### config.mk
export PLATFORM = ihp-sg13g2
export DESIGN_NAME = commit_trace_sink_flat
export DESIGN_NICKNAME = d
export VERILOG_FILES = /design/src/rtl/commit_trace_sink_if.sv /design/src/rtl/commit_trace_sink.sv /design/src/flat_wrapper.sv
export SDC_FILE = /design/constraint.sdc
export NUM_CORES = 1
export LEC_CHECK = 0
export ABC_CLOCK_PERIOD_IN_PS = 2100
export BUFFER_PORTS_ARGS = -buffer_cell sg13g2_buf_2
export CAP_MARGIN = 0
export CORE_AREA = 20 20 465 468
export CTS_BUF_LIST = sg13g2_buf_16
export DETAILED_ROUTE_END_ITERATION = 10
export DIE_AREA = 0 0 485 488
export MAX_ROUTING_LAYER = Metal4
export PLACE_DENSITY = 0.64
export SLEW_MARGIN = 30
export SYNTH_ARGS = -nofsm -noshare
export SYNTH_HDL_FRONTEND = slang
export SYNTH_SLANG_ARGS = --single-unit
### constraint.sdc
create_clock -name clk -period 2.1 [get_ports clk]
set_input_delay 0.315 -clock clk [delete_from_list [all_inputs] [get_ports clk]]
set_output_delay 0.315 -clock clk [all_outputs]
set_load 0.01 [all_outputs]
### src/rtl/commit_trace_sink_if.sv
// Drain side of the commit trace sink: head record plus valid/ready handshake.
// The sink drives through the master modport, the consumer uses the slave modport.
interface commit_trace_sink_if #(
  parameter int XLEN     = 16,
  parameter int REG_BITS = 3,
  parameter int SEQ_W    = 16
);
  logic                trace_valid;
  logic                trace_ready;
  logic [SEQ_W-1:0]    trace_seq;
  logic [XLEN-1:0]     trace_pc;
  logic [XLEN-1:0]     trace_insn;
  logic                trace_rd_we;
  logic [REG_BITS-1:0] trace_rd;
  logic [XLEN-1:0]     trace_rd_data;

  modport master (
    output trace_valid, trace_seq, trace_pc, trace_insn,
           trace_rd_we, trace_rd, trace_rd_data,
    input  trace_ready
  );

  modport slave (
    input  trace_valid, trace_seq, trace_pc, trace_insn,
           trace_rd_we, trace_rd, trace_rd_data,
    output trace_ready
  );
endinterface

### src/rtl/commit_trace_sink.sv
// Captures the core's commit stream into a sequence-stamped FWFT FIFO with drop accounting.
// The connected interface must be built with the same XLEN/REG_BITS/SEQ_W as this module.
module commit_trace_sink #(
  parameter int XLEN     = 16,
  parameter int REG_BITS = 3,
  parameter int DEPTH    = 16,
  parameter int SEQ_W    = 16
) (
  input  logic                      clk,
  input  logic                      rst,
  input  logic                      enable,
  input  logic                      clear,
  input  logic                      commit_valid,
  input  logic [XLEN-1:0]           commit_pc,
  input  logic [XLEN-1:0]           commit_insn,
  input  logic                      commit_rd_we,
  input  logic [REG_BITS-1:0]       commit_rd,
  input  logic [XLEN-1:0]           commit_rd_data,
  commit_trace_sink_if.master       trace,
  output logic [$clog2(DEPTH):0]    level,
  output logic [15:0]               drop_cnt,
  output logic                      overflow
);

  localparam int PTR_W = $clog2(DEPTH);
  localparam int LVL_W = PTR_W + 1;
  localparam logic [LVL_W-1:0] FULL_LVL = LVL_W'(DEPTH);

  logic [SEQ_W-1:0]    mem_seq  [DEPTH];
  logic [XLEN-1:0]     mem_pc   [DEPTH];
  logic [XLEN-1:0]     mem_insn [DEPTH];
  logic                mem_we   [DEPTH];
  logic [REG_BITS-1:0] mem_rd   [DEPTH];
  logic [XLEN-1:0]     mem_data [DEPTH];

  logic [PTR_W-1:0] wr_ptr;
  logic [PTR_W-1:0] rd_ptr;
  logic [SEQ_W-1:0] seq_cnt;

  logic flush;
  logic capture;
  logic empty;
  logic full;
  logic pop;
  logic push;
  logic drop;

  // A pop frees the slot the push lands in, so a full FIFO still accepts when draining.
  always_comb begin
    flush   = rst || clear;
    capture = commit_valid && enable;
    empty   = (level == '0);
    full    = (level == FULL_LVL);
    pop     = !empty && trace.trace_ready;
    push    = capture && (!full || pop);
    drop    = capture && full && !pop;
  end

  always_ff @(posedge clk) begin
    if (flush) begin
      wr_ptr <= '0;
      rd_ptr <= '0;
      level  <= '0;
    end else begin
      if (push) begin
        wr_ptr <= wr_ptr + PTR_W'(1);
      end
      if (pop) begin
        rd_ptr <= rd_ptr + PTR_W'(1);
      end
      if (push && !pop) begin
        level <= level + LVL_W'(1);
      end else if (pop && !push) begin
        level <= level - LVL_W'(1);
      end
    end
  end

  // Dropped records still burn a sequence number so the consumer sees the gap.
  always_ff @(posedge clk) begin
    if (flush) begin
      seq_cnt  <= '0;
      drop_cnt <= '0;
      overflow <= 1'b0;
    end else begin
      if (capture) begin
        seq_cnt <= seq_cnt + SEQ_W'(1);
      end
      if (drop) begin
        overflow <= 1'b1;
        if (drop_cnt != 16'hFFFF) begin
          drop_cnt <= drop_cnt + 16'd1;
        end
      end
    end
  end

  always_ff @(posedge clk) begin
    if (push && !flush) begin
      mem_seq[wr_ptr]  <= seq_cnt;
      mem_pc[wr_ptr]   <= commit_pc;
      mem_insn[wr_ptr] <= commit_insn;
      mem_we[wr_ptr]   <= commit_rd_we;
      mem_rd[wr_ptr]   <= commit_rd;
      mem_data[wr_ptr] <= commit_rd_data;
    end
  end

  // Head is read straight from storage; fields are forced to zero while empty.
  always_comb begin
    trace.trace_valid   = !empty;
    trace.trace_seq     = '0;
    trace.trace_pc      = '0;
    trace.trace_insn    = '0;
    trace.trace_rd_we   = 1'b0;
    trace.trace_rd      = '0;
    trace.trace_rd_data = '0;
    if (!empty) begin
      trace.trace_seq     = mem_seq[rd_ptr];
      trace.trace_pc      = mem_pc[rd_ptr];
      trace.trace_insn    = mem_insn[rd_ptr];
      trace.trace_rd_we   = mem_we[rd_ptr];
      trace.trace_rd      = mem_rd[rd_ptr];
      trace.trace_rd_data = mem_data[rd_ptr];
    end
  end

endmodule

### src/flat_wrapper.sv
// flat-port wrapper written by rule: the top's interface ports become plain ports
module commit_trace_sink_flat 
#(
  parameter int XLEN     = 16,
  parameter int REG_BITS = 3,
  parameter int DEPTH    = 16,
  parameter int SEQ_W    = 16
)
  (clk, rst, enable, clear, commit_valid, commit_pc, commit_insn, commit_rd_we, commit_rd, commit_rd_data, level, drop_cnt, overflow, trace_trace_valid, trace_trace_seq, trace_trace_pc, trace_trace_insn, trace_trace_rd_we, trace_trace_rd, trace_trace_rd_data, trace_trace_ready);
  commit_trace_sink_if #(.XLEN(XLEN), .REG_BITS(REG_BITS), .SEQ_W(SEQ_W)) trace_i ();
  input  logic clk;
  input  logic rst;
  input  logic enable;
  input  logic clear;
  input  logic commit_valid;
  input  logic [XLEN-1:0] commit_pc;
  input  logic [XLEN-1:0] commit_insn;
  input  logic commit_rd_we;
  input  logic [REG_BITS-1:0] commit_rd;
  input  logic [XLEN-1:0] commit_rd_data;
  output logic [$clog2(DEPTH):0] level;
  output logic [15:0] drop_cnt;
  output logic overflow;
  output wire logic [$bits(trace_i.trace_valid)-1:0] trace_trace_valid;
  output wire logic [$bits(trace_i.trace_seq)-1:0] trace_trace_seq;
  output wire logic [$bits(trace_i.trace_pc)-1:0] trace_trace_pc;
  output wire logic [$bits(trace_i.trace_insn)-1:0] trace_trace_insn;
  output wire logic [$bits(trace_i.trace_rd_we)-1:0] trace_trace_rd_we;
  output wire logic [$bits(trace_i.trace_rd)-1:0] trace_trace_rd;
  output wire logic [$bits(trace_i.trace_rd_data)-1:0] trace_trace_rd_data;
  input wire logic [$bits(trace_i.trace_ready)-1:0] trace_trace_ready;
  assign trace_trace_valid = trace_i.trace_valid;
  assign trace_trace_seq = trace_i.trace_seq;
  assign trace_trace_pc = trace_i.trace_pc;
  assign trace_trace_insn = trace_i.trace_insn;
  assign trace_trace_rd_we = trace_i.trace_rd_we;
  assign trace_trace_rd = trace_i.trace_rd;
  assign trace_trace_rd_data = trace_i.trace_rd_data;
  assign trace_i.trace_ready = trace_trace_ready;
  commit_trace_sink #(.XLEN(XLEN), .REG_BITS(REG_BITS), .DEPTH(DEPTH), .SEQ_W(SEQ_W)) u_core (.clk(clk), .rst(rst), .enable(enable), .clear(clear), .commit_valid(commit_valid), .commit_pc(commit_pc), .commit_insn(commit_insn), .commit_rd_we(commit_rd_we), .commit_rd(commit_rd), .commit_rd_data(commit_rd_data), .trace(trace_i), .level(level), .drop_cnt(drop_cnt), .overflow(overflow));
endmodule
==> flow_summary.toml <==
[clock_tree]
cts.clk_slew.worst_paths_ps = 20
max-clock-path-buffers = 4
clk_latency_ps = 420
clkSinkCount = 1138
cts_buffers = 192
h-tree-depth = 5
clockRootBuffer = "buf_16"
cts_tree = "built"

[floorplanning]
core-area_sq_mm = 0.197
ios = 149
die_x_um = 485
dieArea_sq_mm = 0.237
initial_utilization_pct = 49.1
die_height_um = 488
nWellTaps = 0
rows = 117

[synth]
ys_types = 36
synthMuxAreaShare_pct = 32.6
synth-simple-area-share_pct = 2.61
ys_seq_area_share_pct = 57.8
syn_area_sq_mm = 0.0965
synthXorXnorAreaFrac_pct = 0.466
synth_seq_cells = 1138
synth_cells = 3464
yosysWarnings = 1
synth_compound_area_share_pct = 1.49
synth.avg_cell_area_sq_um = 27.9
synth_comb_area_leader = "multiplexers"

[critical_path]
cp-start-kind = "flip-flop"
r2r-end = "u_core.mem_seq[9][6]"
path_class = "flip-flop to primary output"
crit_required_ps = 1780
critPathArrivalTime_ps = 1720
crit_path_end_kind = "primary output"
crit_end = "trace_trace_rd_data[0]"
reg2reg_depth = 9
r2r-start = "u_core.level[1]"
r2r_slack_ps = 280
path_max_fanout = 8

[timing]
tightest_slew_ps = 366
drv_fanout = 1
relSlewSlack_pct = 85.4
drv_slew = 0
min_period_over_period_pct = 96.8
rsz0062_at_grt = "yes"
setup-tns-final_ps = 0
setup_viol = 0
timing.final.ws_setup_ps = 66.7
fmax_ghz = 0.492
clock_skew_ps = 9.45
fin_crit_ps = 2030
hold_viol = 0

[global_routing]
antenna_found_initial = 0
grt_overflow = 0
grt_pass1_vias = 33900
grt_util_all_layers_pct = 12.9
grt_pass1_wl_um = 260000
grt_max_degree = 17

[place]
numPortBuffers = 148
gp_congestion = 0.594
dp_slack_ps = 49.7
dpl_cell_area_sq_mm = 0.107
dp_hpwl_um = 126000
dp_cells = 4919

[pwr]
powerDensity_mw_per_mm2 = 439
leakagePower_uw = 5.74
ir_drop_mv = 8.37
power.total_uw = 52900

[job]
drv_cap = 0

[run_status]
outcome = "complete, but fails checks"
violations = "fanout limit"

[min_path]
min_path_type = "input port to flip-flop"

[detailed_routing]
antenna_left = 0
vias = 29900
via_per_inst = 5.73
drt_iter0_markers = 1064
routed_wl_um = 173000
wl_per_cell_um = 33.1
first_pass_iters = 4
drc_errors = 0

[final_layout]
fin_nets = 5263
diodes = 0
design_area_sq_mm = 0.121
fin_cells = 5219
drive_gt1_share_pct = 15.6
syn_to_final_growth_pct = 24.9
repair_timing:
item                       4_1_cts  5_1_grt
setup endpoints to repair       68       67
hold endpoints to repair        31        8
hold buffers                    22        5
gates resized for setup        132      250
pin swaps                        9       54
setup buffers                    5       60
logic make-up after synthesis:
family / after synthesis
AOI/OAI and AO/OA: 156
DFF: 1138
xor gates and xnor gates: 31
muxes: 1430
buffers and inverters: 420
other: 1
and+or+nand+nor: 288
cell usage after synthesis, drive strengths merged:
library cell	number	area, sq um
a21o	4	50.8
a21oi	81	740
a221oi	1	14.5
a22oi	1	10.8
and2	7	63.5
and3	7	88.9
and4	4	58.1
buf	409	4840
dfrbpq	1138	55700
inv	11	59.9
mux2	1156	21000
mux4	274	10400
nand2	90	653
nand2b	2	18.1
nand3	26	236
nand3b	1	12.7
nand4	9	98.0
nor2	47	345
nor2b	69	626
nor3	10	98.0
nor4	11	163
o21ai	69	626
or2	3	27.2
or3	1	12.7
or4	1	14.5
tiehi	1	7.26
xnor2	15	218
xor2	16	232
report_power, final:
part / internal [uW] / switching (uW) / total, uW
combinational: 826 / 766 / 1590
sequential: 29900 / 149 / 30000
clock: 14400 / 6870 / 21300
total: 45100 / 7790 / 52900
placed cells by master (no fill, tap or decap), drive strengths merged, types with 9 or more instances in the layout:
master	netlist	layout
a21oi	81	81
buf	409	1000
dfrbpq	1138	1138
dlygate4sd3	0	27
inv	11	11
mux2	1156	1156
mux4	274	274
nand2	90	90
nand3	26	26
nand4	9	9
nor2	47	47
nor2b	69	69
nor3	10	10
nor4	11	11
o21ai	69	69
tiehi	1	1138
xnor2	15	15
xor2	16	16
state kept, by name, summed over array words and instances, names as in the netlist, named ones only:
| register | flops |
|---|---|
| u_core.mem_we | 16 |
| u_core.mem_rd | 48 |
| u_core.mem_data | 256 |
| u_core.seq_cnt | 16 |
| u_core.mem_insn | 256 |
| u_core.overflow | 1 |
| u_core.mem_pc | 256 |
| u_core.drop_cnt | 16 |
| u_core.level | 5 |
| u_core.rd_ptr | 4 |
| u_core.wr_ptr | 4 |
| u_core.mem_seq | 256 |
critical path: stages, from the launching register on:
cell and delay (ps):
dfrbpq_2 230, buf_8 110, buf_8 80, buf_16 80, buf_16 80, mux4_1 200
a21oi_2 60, o21ai_1 280, buf_2 170
how the worst min path moves through the flow:
stage	start	end	depth (start not counted)
6_report	commit_rd_data[7]	u_core.mem_data[15][7]	2
5_1_grt	commit_rd_data[7]	u_core.mem_data[15][7]	2
4_1_cts	commit_insn[11]	u_core.mem_insn[1][11]	2
3_5_place_dp	u_core.overflow	u_core.overflow	2
3_3_place_gp	u_core.overflow	u_core.overflow	2
2_1_floorplan	u_core.overflow	u_core.overflow	2
layout make-up:
class	count	area, sq um
Fill cell	9004	76000
Sequential cell	1138	55800
Multi-Input combinational cell	1905	36200
Timing Repair Buffer	819	10800
Clock buffer	208	9430
Tie cell	1138	8260
Inverter	11	61.7
through the flow:
stage                     hold WS (ps)  util, %
after floorplan                    295        -
after global placement             284     54.6
after detailed placement           295     54.6
after CTS                        0.274     60.0
after global routing              1.11     61.3
final                              106     61.3
layer usage:
metal / global-route usage, % / up-vias / share of wire, % / wire length, um
Metal1: - / 16100 / - / -
Metal2: 21.7 / 13600 / 53 / 91100
Metal3: 16.1 / 167 / 47 / 80700
Metal4: 0.0281 / 0 / 0.68 / 1170
Metal5: - / - / 0 / 0
(Power assumes the default switching activity.)
